`src/rtl/anc_pkg.sv`:
```
// Shared definitions for the two-microphone noise canceller.
// Holds the default sample width, the I2S receiver state encoding and the
// sample type shared by the receiver and the adaptive-filter controller.
package anc_pkg;

    localparam int DATASIZE_DEFAULT = 24;

    typedef enum logic [1:0] {
        RX_HUNT  = 2'd0,
        RX_LEFT  = 2'd1,
        RX_RIGHT = 2'd2
    } rx_state_e;

    typedef logic signed [DATASIZE_DEFAULT-1:0] sample_t;

endpackage

```
`src/rtl/i2s_slot_shifter.sv`:
```
// One I2S slot deserialiser: captures up to datasize bits MSB first and
// presents them left-justified with zero-filled LSBs when the slot was short.
module i2s_slot_shifter
    import anc_pkg::*;
#(
    parameter int datasize = DATASIZE_DEFAULT
) (
    input  logic                clk,
    input  logic                rst_n,
    input  logic                sck_rise,
    input  logic                sd,
    input  logic                start,
    output logic [datasize-1:0] word
);

    localparam int              CW = $clog2(datasize + 1);
    localparam logic [CW-1:0]   DS = CW'(datasize);

    logic [datasize-1:0] r_shreg;
    // Number of bits captured in the current slot, saturating at datasize.
    logic [CW-1:0]       r_count;

    // Start a slot with the MSB in bit 0, then shift in bits until the word is full.
    always_ff @(posedge clk or negedge rst_n) begin
        if (!rst_n) begin
            r_shreg <= '0;
            r_count <= '0;
        end else if (sck_rise) begin
            if (start) begin
                r_shreg <= {{(datasize-1){1'b0}}, sd};
                r_count <= CW'(1);
            end else if (r_count < DS) begin
                r_shreg <= {r_shreg[datasize-2:0], sd};
                r_count <= r_count + CW'(1);
            end
        end
    end

    // Left-justify a short capture; a full word passes through unshifted.
    always_comb begin
        word = r_shreg << (DS - r_count);
    end

endmodule

```
`src/rtl/mic_pair_i2s_rx.sv`:
```
// Stereo I2S receiver for the main (left) and sub (right) microphones.
// Synchronises sck/ws/sd, tracks slots with a HUNT/LEFT/RIGHT machine and
// commits a full frame on each ws 1->0 edge, or flags an overrun when the
// filter is still busy.
// Optional feature: define MIC_RX_DC_BLOCK_EN to insert a per-channel DC
// tracker after the commit; start_sample then arrives one clk later.
module mic_pair_i2s_rx
    import anc_pkg::*;
#(
    parameter int datasize    = DATASIZE_DEFAULT,
    parameter int sync_stages = 2,
    parameter int DC_SHIFT    = 8
) (
    input  logic                clk,
    input  logic                rst_n,
    input  logic                sck,
    input  logic                ws,
    input  logic                sd,
    input  logic                filter_busy,
    output logic [datasize-1:0] main_sample,
    output logic [datasize-1:0] sub_sample,
    output logic                start_sample,
    output logic                overrun,
    output logic                locked
);

    generate
        if (sync_stages < 2) begin : g_bad_sync
            $error("mic_pair_i2s_rx: sync_stages must be at least 2");
        end
        if (DC_SHIFT < 1) begin : g_bad_shift
            $error("mic_pair_i2s_rx: DC_SHIFT must be at least 1");
        end
    endgenerate

    // ------------------------------------------------------------------
    // Input conditioning
    // ------------------------------------------------------------------
    logic [sync_stages-1:0] r_sck_sync;
    logic [sync_stages-1:0] r_ws_sync;
    logic [sync_stages-1:0] r_sd_sync;
    logic                   r_sck_prev;
    logic                   w_sck_s;
    logic                   w_sck_rise;

    assign w_sck_s    = r_sck_sync[sync_stages-1];
    assign w_sck_rise = w_sck_s & ~r_sck_prev;

    // Bring the three asynchronous I2S lines into the clk domain.
    always_ff @(posedge clk or negedge rst_n) begin
        if (!rst_n) begin
            r_sck_sync <= '0;
            r_ws_sync  <= '0;
            r_sd_sync  <= '0;
            r_sck_prev <= 1'b0;
        end else begin
            // NOTE: non-blocking assignments make every stage take the old value of the one before it.
            r_sck_sync <= {r_sck_sync[sync_stages-2:0], sck};
            r_ws_sync  <= {r_ws_sync[sync_stages-2:0], ws};
            r_sd_sync  <= {r_sd_sync[sync_stages-2:0], sd};
            r_sck_prev <= w_sck_s;
        end
    end

    // Register the sck rise together with the ws/sd values it samples.
    logic r_rise;
    logic r_ws_s;
    logic r_sd_s;
    logic r_ws_last;

    always_ff @(posedge clk or negedge rst_n) begin
        if (!rst_n) begin
            r_rise    <= 1'b0;
            r_ws_s    <= 1'b0;
            r_sd_s    <= 1'b0;
            r_ws_last <= 1'b0;
        end else begin
            r_rise <= w_sck_rise;
            r_ws_s <= r_ws_sync[sync_stages-1];
            r_sd_s <= r_sd_sync[sync_stages-1];
            if (r_rise) begin
                r_ws_last <= r_ws_s;
            end
        end
    end

    logic w_ws_rise;
    logic w_ws_fall;

    assign w_ws_rise = r_rise & ~r_ws_last &  r_ws_s;
    assign w_ws_fall = r_rise &  r_ws_last & ~r_ws_s;

    // ------------------------------------------------------------------
    // Slot shifters: left restarts on ws 1->0, right on ws 0->1
    // ------------------------------------------------------------------
    logic [datasize-1:0] w_left_word;
    logic [datasize-1:0] w_right_word;

    i2s_slot_shifter #(.datasize(datasize)) u_left_shifter (
        .clk      (clk),
        .rst_n    (rst_n),
        .sck_rise (r_rise),
        .sd       (r_sd_s),
        .start    (w_ws_fall),
        .word     (w_left_word)
    );

    i2s_slot_shifter #(.datasize(datasize)) u_right_shifter (
        .clk      (clk),
        .rst_n    (rst_n),
        .sck_rise (r_rise),
        .sd       (r_sd_s),
        .start    (w_ws_rise),
        .word     (w_right_word)
    );

    // ------------------------------------------------------------------
    // Slot tracking state machine
    // ------------------------------------------------------------------
    rx_state_e r_state;
    rx_state_e w_state_next;
    logic      w_lock_evt;
    logic      w_left_commit;
    logic      w_frame_commit;

    // State register.
    always_ff @(posedge clk or negedge rst_n) begin
        if (!rst_n) begin
            r_state <= RX_HUNT;
        end else begin
            r_state <= w_state_next;
        end
    end

    // Next state: follow ws edges once the first frame boundary is found.
    always_comb begin
        // NOTE: default first so every path assigns and no latch is inferred.
        w_state_next = r_state;
        case (r_state)
            RX_HUNT:  if (w_ws_fall) w_state_next = RX_LEFT;
            RX_LEFT:  if (w_ws_rise) w_state_next = RX_RIGHT;
            RX_RIGHT: if (w_ws_fall) w_state_next = RX_LEFT;
            default:  w_state_next = RX_HUNT;
        endcase
    end

    // Decode the lock, left-commit and frame-commit events.
    always_comb begin
        w_lock_evt     = 1'b0;
        w_left_commit  = 1'b0;
        w_frame_commit = 1'b0;
        case (r_state)
            RX_HUNT:  w_lock_evt     = w_ws_fall;
            RX_LEFT:  w_left_commit  = w_ws_rise;
            RX_RIGHT: w_frame_commit = w_ws_fall;
            default:  ;
        endcase
    end

    // ------------------------------------------------------------------
    // Commit / overrun
    // ------------------------------------------------------------------
    logic [datasize-1:0] r_left_hold;
    logic                r_overrun;
    logic                r_locked;
    logic                w_accept;

    assign w_accept = w_frame_commit & ~filter_busy;

    // Hold the left word, flag drops and track lock.
    always_ff @(posedge clk or negedge rst_n) begin
        if (!rst_n) begin
            r_left_hold <= '0;
            r_overrun   <= 1'b0;
            r_locked    <= 1'b0;
        end else begin
            r_overrun <= w_frame_commit & filter_busy;
            if (w_lock_evt) begin
                r_locked <= 1'b1;
            end
            if (w_left_commit) begin
                r_left_hold <= w_left_word;
            end
        end
    end

    logic [datasize-1:0] r_main;
    logic [datasize-1:0] r_sub;
    logic                r_start;

`ifdef MIC_RX_DC_BLOCK_EN
    localparam int MW = datasize + DC_SHIFT;

    logic                       r_pend;
    logic signed [datasize-1:0] r_x    [2];
    logic signed [MW-1:0]       r_dc_m [2];
    logic signed [datasize:0]   w_diff [2];
    logic [datasize-1:0]        w_sat  [2];

    // Remove the tracked DC level and saturate back to datasize bits.
    always_comb begin
        for (int c = 0; c < 2; c++) begin
            // m >>> DC_SHIFT is exactly the upper datasize bits of m.
            w_diff[c] = {r_x[c][datasize-1], r_x[c]}
                      - {r_dc_m[c][MW-1], r_dc_m[c][MW-1:DC_SHIFT]};
            if (w_diff[c][datasize] != w_diff[c][datasize-1]) begin
                w_sat[c] = w_diff[c][datasize] ? {1'b1, {(datasize-1){1'b0}}}
                                               : {1'b0, {(datasize-1){1'b1}}};
            end else begin
                w_sat[c] = w_diff[c][datasize-1:0];
            end
        end
    end

    // Latch the accepted frame, then publish the DC-removed words a clk later.
    always_ff @(posedge clk or negedge rst_n) begin
        if (!rst_n) begin
            r_pend  <= 1'b0;
            r_start <= 1'b0;
            r_main  <= '0;
            r_sub   <= '0;
            for (int c = 0; c < 2; c++) begin
                r_x[c]    <= '0;
                r_dc_m[c] <= '0;
            end
        end else begin
            r_pend  <= w_accept;
            r_start <= r_pend;
            if (w_accept) begin
                r_x[0] <= r_left_hold;
                r_x[1] <= w_right_word;
            end
            if (r_pend) begin
                r_main <= w_sat[0];
                r_sub  <= w_sat[1];
                for (int c = 0; c < 2; c++) begin
                    r_dc_m[c] <= r_dc_m[c] + {{(DC_SHIFT-1){w_diff[c][datasize]}}, w_diff[c]};
                end
            end
        end
    end
`else
    // Publish the raw captured frame and pulse start_sample.
    always_ff @(posedge clk or negedge rst_n) begin
        if (!rst_n) begin
            r_start <= 1'b0;
            r_main  <= '0;
            r_sub   <= '0;
        end else begin
            r_start <= w_accept;
            if (w_accept) begin
                r_main <= r_left_hold;
                r_sub  <= w_right_word;
            end
        end
    end
`endif

    assign main_sample  = r_main;
    assign sub_sample   = r_sub;
    assign start_sample = r_start;
    assign overrun      = r_overrun;
    assign locked       = r_locked;

endmodule

```
`config.mk`:
```
export PLATFORM = asap7
export DESIGN_NAME = mic_pair_i2s_rx
export DESIGN_NICKNAME = d
export VERILOG_FILES = /design/src/rtl/anc_pkg.sv /design/src/rtl/i2s_slot_shifter.sv /design/src/rtl/mic_pair_i2s_rx.sv
export SDC_FILE = /design/constraint.sdc
export NUM_CORES = 1
export LEC_CHECK = 0
export ABC_AREA = 1
export BUFFER_PORTS_ARGS = -buffer_cell BUFx2_ASAP7_75t_R
export CAP_MARGIN = 0
export CORE_AREA = 1 1 15.5 17.1
export CORNER = BC
export DETAILED_ROUTE_END_ITERATION = 6
export DIE_AREA = 0 0 16.5 18.1
export GPL_TIMING_DRIVEN = 0
export PLACE_DENSITY = 0.84
export SLEW_MARGIN = 10
export SYNTH_ARGS = -nofsm -noshare
export SYNTH_HDL_FRONTEND = slang
export SYNTH_SLANG_ARGS = --single-unit
```
`constraint.sdc`:
```
# times in ps, capacitances in fF
create_clock -name clk -period 331 [get_ports clk]
set_clock_uncertainty 20 [all_clocks]
set_input_delay 33.1 -clock clk [delete_from_list [all_inputs] [get_ports clk]]
set_output_delay 33.1 -clock clk [all_outputs]
set_load 2 [all_outputs]
```
==> results of run 1 <==
[path summary, 6_finish.rpt]
| path | start | to | slack, ps | cells past startpoint |
|---|---|---|---|---|
| setup / recovery | r_rise | sub_sample[16] | 78 | 11 |
| hold / removal | sck | r_sck_sync[0] | 7 | 6 |
| setup reg to reg | r_rise | sub_sample[16] | 78 | 11 |
| hold reg to reg | r_sck_sync[1] | r_sck_prev | 9 | 1 |
| max in group asynchronous | rst_n | r_sck_sync[1] | 228 | 7 |
| min in group asynchronous | rst_n | sub_sample[16] | 9 | 6 |
[cell usage after synthesis (8+ instances only)]
master       count
NAND2x1        110
AOI21x1         52
BUFx3           15
NAND3x1         13
BUFx2           31
AO21x1          59
NOR2x1         131
XOR2x2           8
DFFASRHQNx1    146
AND2x2          13
BUFx6f           9
AND3x1          23
OA21x2           8
INVx1          139
OAI21x1        149
AO22x1          54
[kinds of logic (layout without fill, tap and decap cells)]
| kind of cell | Yosys count | count (layout) | share of synthesized area [%] |
|---|---|---|---|
| and+or+nand+nor | 306 | 306 | 21.0 |
| other | 1 | 146 | 0.0322 |
| DFF | 146 | 146 | 40.8 |
| AOI/OAI and AO/OA | 336 | 336 | 28.4 |
| xor gates and xnor gates | 10 | 10 | 1.18 |
| buffers and inverters | 203 | 319 | 8.63 |
[power groups by stage]
stage / logic, mW / clock network (mW) / registers (mW)
final: 1.75 / 0.629 / 0.577
after global routing: 1.82 / 0.652 / 0.580
after CTS: 1.75 / 0.632 / 0.577
after detailed placement: 1.74 / 0 / 0.587
after global placement: 1.72 / 0 / 0.587
after floorplan: 1.55 / 0 / 0.581
[worst register-to-register path, delay by kind of cell (launching register included)]
kind,cells,stage delay (ps)
buffers and inverters,5,73
and+or+nand+nor,4,68
AOI/OAI and AO/OA,2,22
DFF,1,55
[cell usage in the layout (no fill, tap or decap), types with 3 or more instances in the layout]
cell type / Yosys / final
OAI21x1: 149 / 149
DFFASRHQNx1: 146 / 146
TIEHIx1: 1 / 146
INVx1: 139 / 139
NOR2x1: 131 / 131
BUFx2: 31 / 111
NAND2x1: 110 / 110
AO21x1: 59 / 59
AO22x1: 54 / 54
AOI21x1: 52 / 52
AND3x1: 23 / 23
BUFx3: 15 / 16
BUFx10: 0 / 16
AND2x2: 13 / 13
NAND3x1: 13 / 13
BUFx6f: 9 / 9
XOR2x2: 8 / 8
OA21x2: 8 / 8
INVx5: 0 / 7
NOR3x1: 6 / 6
OAI22x1: 6 / 6
INVx3: 1 / 5
INVx4: 3 / 4
AO22x2: 4 / 4
NAND2x2: 3 / 3
INVx2: 3 / 3
OR4x1: 3 / 3
BUFx16f: 0 / 3
[timing repair]
action	CTS	global route
setup buffers	0	0
hold buffers	25	0
endpoints found under the hold margin	95	0
[layer usage]
| layer | wire length, um | part of all wire [%] | vias up | GRT usage [%] |
|---|---|---|---|---|
| M5 | 43 | 1.7 | 0 | 2.05 |
| M4 | 249 | 9.9 | 51 | 1.85 |
| M3 | 1290 | 51 | 530 | 22.0 |
| M1 | - | - | 3619 | - |
| M2 | 931 | 37 | 5211 | 26.8 |
| M7 | 0 | 0 | - | 0 |
| M6 | 0 | 0 | 0 | 0 |
[sequential cells by signal, summed over array words and instances (netlist names)]
signal and count:
sub_sample 24, start_sample 1, r_sd_s 1, r_sck_prev 1, main_sample 24, r_ws_last 1, r_ws_sync 2, r_ws_s 1
locked 1, r_left_hold 24, u_right_shifter.r_count 5, overrun 1, r_sd_sync 2, u_left_shifter.r_count 5, u_right_shifter.r_shreg 24, r_state 2
r_rise 1, u_left_shifter.r_shreg 24, r_sck_sync 2
[through the flow]
| step | worst slack (ps) | cells |
|---|---|---|
| global placement | 85.9 | 1321 |
| CTS | 79.5 | 1381 |
| detailed placement | 83.2 | 1324 |
| global route | 68.4 | 1381 |
| floorplan | 102 | 1147 |
| finish | 77.8 | 1381 |
[cell type report]
| type | count | area [um^2] | area share [%] |
|---|---|---|---|
| Buffer | 57 | 5.12 | 3.25 |
| Clock buffer | 19 | 3.72 | 2.36 |
| Clock inverter | 13 | 1.41 | 0.898 |
| Inverter | 146 | 6.59 | 4.18 |
| Multi-Input combinational cell | 652 | 68.6 | 43.6 |
| Sequential cell | 146 | 55.3 | 35.1 |
| Tap cell | 118 | 3.44 | 2.18 |
| Tie cell | 146 | 6.39 | 4.06 |
| Timing Repair Buffer | 84 | 6.88 | 4.37 |
==> impl_metrics.env, run 1 <==
export IMPL_routedWlPerCell_um=1.82
export IMPL_switching_share_pct=51.4
export IMPL_die_area_um2=299
export IMPL_status="finished clean"
export IMPL_cts_resized=0
export IMPL_syn_inst=1002
export IMPL_power_frac_comb_pct=59.2
export IMPL_hold_ws_ps=7.46
export IMPL_hp_class="input port to flip-flop"
export IMPL_syn_avg_cell_area_um2=0.135
export IMPL_path_buf_inv=5
export IMPL_power_leakage_nw=77.4
export IMPL_setup_tns_ps=0
export IMPL_grt_pass1_vias=8488
export IMPL_max_stage_delay_ps=55
export IMPL_max_slew_margin_rel_pct=69.7
export IMPL_start_util_pct=58.9
export IMPL_die_h_um=18.1
export IMPL_synth_seq_cells=146
export IMPL_syn_area_um2=136
export IMPL_fin_crit_ps=253
export IMPL_synth_top_area_share_pct=40.8
export IMPL_p_per_area_nw_per_um2=18800
export IMPL_port_buffers=56
export IMPL_diodes=0
export IMPL_worstSetupEndpointType="flip-flop"
export IMPL_routed_via_density=6.81
export IMPL_grt_overflow=0
export IMPL_synth_top_cell_by_area="DFFASRHQNx1"
export IMPL_synthTopCellsByArea="DFFASRHQNx1, OAI21x1, NOR2x1, NAND2x1, AO22x1"
export IMPL_slew_violations=0
export IMPL_final_util_pct=68.3
export IMPL_worstPathCellList="INVx1 -> AND3x1 -> BUFx3 -> AND2x2 -> NAND2x2 -> INVx4 -> NAND2x2 -> INVx3 -> BUFx6f -> OAI21x1 -> OAI21x1"
export IMPL_cts_root_buf="BUFx4"
export IMPL_cp_arrival_ps=279
export IMPL_p_sw_mw=1.52
export IMPL_power_share_clock_pct=21.3
export IMPL_cts_tree="built"
export IMPL_gp_routability_congestion=0.575
export IMPL_firstDrtPassIters=4
export IMPL_fillerInstances=1175
export IMPL_drt_wl_total_um=2520
export IMPL_grtUsageTotal_pct=10.7
export IMPL_synth_flop_cell="DFFASRHQNx1"
export IMPL_drt_initial_drc_count=204
export IMPL_slowest_stage="DFFASRHQNx1"
export IMPL_dp_hpwl_um=1990
export IMPL_setup_violations_final=0
export IMPL_postPlaceCellArea_um2=151
export IMPL_internal_power_mw=1.44
export IMPL_vias=9411
export IMPL_worstPathMaxFanout=10
export IMPL_clk_pin_slew_ps=14
export IMPL_required_ps=357
export IMPL_path_class="flip-flop to flip-flop"
export IMPL_min_period_over_period_pct=76.5
export IMPL_yosysWarnings=1
export IMPL_grt_max_degree=45
export IMPL_finalPower_mw=2.96
export IMPL_async_reset_ff_share_pct=100
export IMPL_clock_latency_ps=63
export IMPL_row_count=59
export IMPL_ys_types=32
export IMPL_final_cell_area_um2=157
export IMPL_crit_family="buffers and inverters"
export IMPL_worstMarginPinSlew_ps=96.9
export IMPL_hold_violations=0
export IMPL_htreeDepth=4
export IMPL_fmax_mhz=3950
export IMPL_ant_nets=0
export IMPL_clkSinkCount=146
export IMPL_ir_worst_vdd_mv=7.22
export IMPL_fp_dieW_um=16.5
export IMPL_nNetsFinal=1256
export IMPL_layout_drive_gt1_share_pct=17.4
export IMPL_p_seq_share_pct=19.5
export IMPL_numCtsBuffers=17
export IMPL_rsz0062_at_grt="false"
export IMPL_startpoint_type="flip-flop"
export IMPL_ys_seq_area_share_pct=40.8
export IMPL_coreArea_um2=231
export IMPL_pin_count=57
export IMPL_cap_violations=0
export IMPL_clockBufferDepth=2
export IMPL_drc_errors=0
export IMPL_areaGrowthSynthToFinish_pct=16.1
export IMPL_grt_pass1_wl_um=4160
Note: power is estimated with default switching activity, not from simulation.
==> inputs of run 2 (changes only) <==
Settings changed: CORE_AREA 1 1 15.5 17.1 to 1 1 16 17.7, DIE_AREA 0 0 16.5 18.1 to 0 0 17 18.7, PLACE_DENSITY 0.84 to 0.82.
Clock period 331 ps to 200 ps, I/O delays scaled along.
==> impl_metrics.env, run 2 (synthesis gave the netlist of run 1 again) <==
export IMPL_hold_violations=0
export IMPL_r2r_setup_slack_ps=-26
export IMPL_areaGrowthSynthToFinish_pct=26.2
export IMPL_pin_count=57
export IMPL_layout_drive_gt1_share_pct=24.9
export IMPL_max_stage_delay_ps=46
export IMPL_slowest_stage="DFFASRHQNx1"
export IMPL_r2r_cells=9
export IMPL_drt_wl_total_um=2810
export IMPL_path_buf_inv=3
export IMPL_port_buffers=56
export IMPL_grt_pass1_vias=8953
export IMPL_cts_root_buf="BUFx4"
export IMPL_numCtsBuffers=17
export IMPL_worstPathCellList="BUFx3 -> AND2x4 -> AO21x1 -> XOR2x2 -> NAND2x2 -> INVx3 -> BUFx6f -> OAI21x1 -> OAI21x1"
export IMPL_mostFrequentLayoutCell="OAI21x1"
export IMPL_fin_crit_ps=226
export IMPL_dp_cells=1327
export IMPL_startpoint_type="flip-flop"
export IMPL_clkSinkCount=146
export IMPL_final_cell_mix="OAI21x1, DFFASRHQNx1, TIEHIx1"
export IMPL_nNetsFinal=1333
export IMPL_wl_m3_um=1490
export IMPL_worstPathMaxFanout=5
export IMPL_worstMarginPinSlew_ps=176
export IMPL_cap_violations=0
export IMPL_fmax_mhz=4420
export IMPL_grt_pass1_wl_um=4460
export IMPL_worstSetupEndpointType="flip-flop"
export IMPL_die_area_um2=318
export IMPL_ir_worst_vdd_mv=13.0
export IMPL_rsz0062_at_grt="true"
export IMPL_coreArea_um2=246
export IMPL_cp_arrival_ps=254
export IMPL_cts_tree="built"
export IMPL_p_per_area_nw_per_um2=32400
export IMPL_wl_m4_um=286
export IMPL_vias=9926
export IMPL_fin_cells=1462
export IMPL_drt_initial_drc_count=189
export IMPL_r2r_start="u_right_shifter.r_count[0]"
export IMPL_wl_m2_um=976
export IMPL_slew_violations=0
export IMPL_path_class="flip-flop to flip-flop"
export IMPL_start_util_pct=55.1
export IMPL_routedWlPerCell_um=1.92
export IMPL_die_h_um=18.7
export IMPL_finalPower_mw=5.55
export IMPL_routed_via_density=6.79
export IMPL_clockBufferDepth=2
export IMPL_hp_class="input port to asynchronous set/reset pin"
export IMPL_max_slew_margin_rel_pct=45.1
export IMPL_power_leakage_nw=94.0
export IMPL_dp_hpwl_um=2010
export IMPL_row_count=61
export IMPL_clock_latency_ps=64
export IMPL_min_period_over_period_pct=113
export IMPL_grt_max_degree=55
export IMPL_crit_family="flip-flops"
export IMPL_ant_nets=0
export IMPL_required_ps=228
export IMPL_grtUsageTotal_pct=10.9
export IMPL_violations="negative setup slack"
export IMPL_worst_slack_ps=-26.1
export IMPL_cpMostUsedCell="OAI21x1"
export IMPL_fp_dieW_um=17
export IMPL_status="finished, violations left"
export IMPL_grt_overflow=0
export IMPL_timing_rr_end="sub_sample[15]"
export IMPL_diodes=0
export IMPL_gp_routability_congestion=0.579
export IMPL_firstDrtPassIters=4
export IMPL_htreeDepth=4
export IMPL_setup_violations_final=59
export IMPL_clk_pin_slew_ps=12
export IMPL_drc_errors=0
## run 2: layout make-up
cell class | instances | area [um^2]
clock buffers | 19 | 3.51
well taps | 122 | 3.56
clock inverters | 13 | 1.85
repair buffers | 160 | 14.7
multi-input cells | 654 | 71.0
plain buffers | 56 | 8.22
tie cells | 146 | 6.39
fillers | 1157 | 75.1
flip-flops and latches | 146 | 55.3
inverters | 146 | 6.79
## run 2: worst register-to-register path, delay by kind of cell, from the launching register on
family,cells,stage delay [ps]
XOR/XNOR,1,33
AO/OA/AOI/OAI,3,37
AND/OR/NAND/NOR,2,29
buffers and inverters,3,46
flip-flops,1,46
## run 2: timing repair
item | 4_1_cts | 5_1_grt
gates resized for setup | 90 | 60
hold buffers | 29 | 0
endpoints found under the hold margin | 75 | 0
pin swaps | 29 | 32
gates cloned | 10 | 5
setup endpoints to repair | 115 | 119
setup buffers | 43 | 17
## run 2: stage by stage
step | hold slack [ps] | worst slack (ps) | cell area (um^2) | util (%) | TNS [ps]
after CTS | 3.37 | -20.6 | 167 | 67.7 | -812
after global routing | 4.25 | -30.7 | 171 | 69.5 | -1355
final | 2.93 | -26.1 | 171 | 69.5 | -1021
after global placement | 1.09 | -43.5 | 151 | 61.2 | -4276
after detailed placement | 1.12 | -46.3 | 151 | 61.4 | -2557
after floorplan | -16.9 | -25.4 | 143 | - | -1037
## run 2: worst max-delay path by stage
stage | startpoint | endpoint | slack (ps) | cells after the start
final | u_right_shifter.r_count[0] | sub_sample[15] | -26 | 9
after detailed placement | r_rise | sub_sample[9] | -46 | 11
after global placement | r_rise | sub_sample[9] | -43 | 11
after global routing | u_right_shifter.r_count[0] | sub_sample[15] | -31 | 9
after CTS | u_right_shifter.r_count[0] | sub_sample[17] | -21 | 8
after floorplan | u_right_shifter.r_count[0] | sub_sample[16] | -25 | 9
## run 2: where the power goes
group / internal [mW] / leakage [nW] / switching (mW)
logic: 1.43 / 74.6 / 2.14
clock network: 0.530 / 4.24 / 0.487
registers: 0.872 / 15.2 / 0.0908
total: 2.83 / 94.0 / 2.72
## run 2: routing by layer
metal,vias up,GRT usage (%),part of all wire [%]
M7,-,0,0
M6,0,0,0
M5,0,2.77,2.2
M4,55,1.78,10
M3,602,22.6,53
M2,5498,26.2,35
M1,3771,-,-
==> inputs of run 3 (changes only) <==
Settings changed: RECOVER_POWER from default to 25.
==> impl_metrics.env, run 3 (synthesis gave the netlist of run 1 again) <==
export IMPL_firstDrtPassIters=4
export IMPL_start_util_pct=55.1
export IMPL_min_period_over_period_pct=113
export IMPL_holdPathStages=7
export IMPL_worstPathMaxFanout=5
export IMPL_clk_pin_slew_ps=15
export IMPL_timing_rr_end="sub_sample[15]"
export IMPL_cts_root_buf="BUFx4"
export IMPL_cpMostUsedCell="OAI21x1"
export IMPL_cp_arrival_ps=254
export IMPL_routed_via_density=6.83
export IMPL_r2r_cells=9
export IMPL_cap_violations=0
export IMPL_mostFrequentLayoutCell="OAI21x1"
export IMPL_clockBufferDepth=2
export IMPL_port_buffers=56
export IMPL_areaGrowthSynthToFinish_pct=26.0
export IMPL_pin_count=57
export IMPL_routedWlPerCell_um=1.93
export IMPL_setup_violations_final=59
export IMPL_cts_tree="built"
export IMPL_path_class="flip-flop to flip-flop"
export IMPL_m3_usage_pct=22.6
export IMPL_p_per_area_nw_per_um2=32500
export IMPL_postPlaceCellArea_um2=151
export IMPL_fmax_mhz=4420
export IMPL_r2r_start="u_right_shifter.r_count[0]"
export IMPL_final_cell_area_um2=171
export IMPL_worstHoldStart="ws"
export IMPL_die_area_um2=318
export IMPL_slew_violations=0
export IMPL_path_buf_inv=3
export IMPL_fp_dieW_um=17
export IMPL_ant_nets=0
export IMPL_nNetsFinal=1333
export IMPL_required_ps=228
export IMPL_coreArea_um2=246
export IMPL_grt_overflow=0
export IMPL_fin_crit_ps=226
export IMPL_htreeDepth=4
export IMPL_hp_class="input port to flip-flop"
export IMPL_max_slew_margin_rel_pct=39.7
export IMPL_r2r_setup_slack_ps=-26
export IMPL_grt_pass1_wl_um=4460
export IMPL_grt_busiest_layer="M2"
export IMPL_status="finished, violations left"
export IMPL_max_stage_delay_ps=46
export IMPL_crit_family="flip-flops"
export IMPL_violations="negative setup slack"
export IMPL_power_leakage_nw=93.7
export IMPL_dp_slack_ps=-46.3
export IMPL_numCtsBuffers=17
export IMPL_row_count=61
export IMPL_grt_max_degree=55
export IMPL_grt_pass1_vias=8953
export IMPL_worstSetupEndpointType="flip-flop"
export IMPL_vias=9983
export IMPL_grtUsageTotal_pct=10.9
export IMPL_slowest_stage="DFFASRHQNx1"
export IMPL_worstPathCellList="BUFx3 -> AND2x4 -> AO21x1 -> XOR2x2 -> NAND2x2 -> INVx3 -> BUFx6f -> OAI21x1 -> OAI21x1"
export IMPL_dp_hpwl_um=2010
export IMPL_hold_violations=0
export IMPL_use_m4_pct=1.78
export IMPL_final_cell_mix="OAI21x1, DFFASRHQNx1, TIEHIx1"
export IMPL_drt_initial_drc_count=181
export IMPL_worst_slack_ps=-26.3
export IMPL_use_m2_pct=26.2
export IMPL_die_h_um=18.7
export IMPL_fillerInstances=1161
export IMPL_clkSinkCount=146
export IMPL_rsz0062_at_grt="true"
export IMPL_ir_worst_vdd_mv=13.0
export IMPL_gp_routability_congestion=0.579
export IMPL_holdPathEnd="r_ws_sync[0]"
export IMPL_layout_drive_gt1_share_pct=24.9
export IMPL_drt_wl_total_um=2820
export IMPL_drc_errors=0
export IMPL_startpoint_type="flip-flop"
export IMPL_worstMarginPinSlew_ps=193
export IMPL_diodes=0
export IMPL_clock_latency_ps=64
## run 3: cell count changes in the layout (fill, tap and decap cells not counted)
| cell | change |
|---|---|
| BUFx16f | -1 |
| BUFx2 | +2 |
| BUFx3 | -1 |
## run 3: worst max path at each step
stage | from | end | slack (ps) | cells past startpoint
floorplan | u_right_shifter.r_count[0] | sub_sample[16] | -25 | 9
global placement | r_rise | sub_sample[9] | -43 | 11
detailed placement | r_rise | sub_sample[9] | -46 | 11
CTS | u_right_shifter.r_count[0] | sub_sample[17] | -21 | 8
global route | u_right_shifter.r_count[0] | sub_sample[15] | -31 | 9
finish | u_right_shifter.r_count[0] | sub_sample[15] | -26 | 9
## run 3: repair_timing
| action | CTS | global route |
|---|---|---|
| setup endpoints to repair | 115 | 119 |
| pin swaps | 29 | 32 |
| gates resized for setup | 90 | 60 |
| gates cloned | 10 | 5 |
| setup buffers | 43 | 17 |
| hold endpoints to repair | 75 | 0 |
| hold buffers | 29 | 0 |
## run 3: metal layers
metal / vias to the layer above / wire length, um
M7: - / 0
M6: 0 / 0
M5: 0 / 61
M4: 57 / 282
M3: 602 / 1490
M2: 5553 / 981
M1: 3771 / -
## run 3: where the power goes
| group | switching [mW] | internal [mW] | total [mW] |
|---|---|---|---|
| clock | 0.488 | 0.530 | 1.02 |
| sequential | 0.0909 | 0.872 | 0.963 |
| combinational | 2.14 | 1.43 | 3.57 |
| total | 2.72 | 2.83 | 5.55 |
## run 3: layout make-up
cell class	instances	area, um^2	share of cell area, %
multi-input cells	654	71.0	41.5
flip-flops and latches	146	55.3	32.4
repair buffers	160	14.4	8.41
plain buffers	56	8.22	4.81
inverters	146	6.79	3.97
tie cells	146	6.39	3.73
well taps	122	3.56	2.08
clock buffers	19	3.51	2.05
clock inverters	13	1.85	1.08
## run 3: worst reg2reg max path: cells and delay by family, from the launching register on
kind            cells  stage delay [ps]
xor+xnor            1               33
flops               1               46
simple gates        2               29
buf+inv             3               46
compound gates      3               37
## run 3: per-stage QoR
| stage | std cells | hold WS (ps) | utilization, % | setup TNS [ps] | power [mW] |
|---|---|---|---|---|---|
| CTS | 1441 | 3.37 | 67.7 | -812 | 5.40 |
| global route | 1462 | 4.25 | 69.4 | -1355 | 5.73 |
| detailed placement | 1327 | 1.12 | 61.4 | -2557 | 3.93 |
| finish | 1462 | 5.31 | 69.4 | -1034 | 5.55 |
| floorplan | 1147 | -16.9 | - | -1037 | 3.61 |
| global placement | 1325 | 1.09 | 61.2 | -4276 | 3.90 |
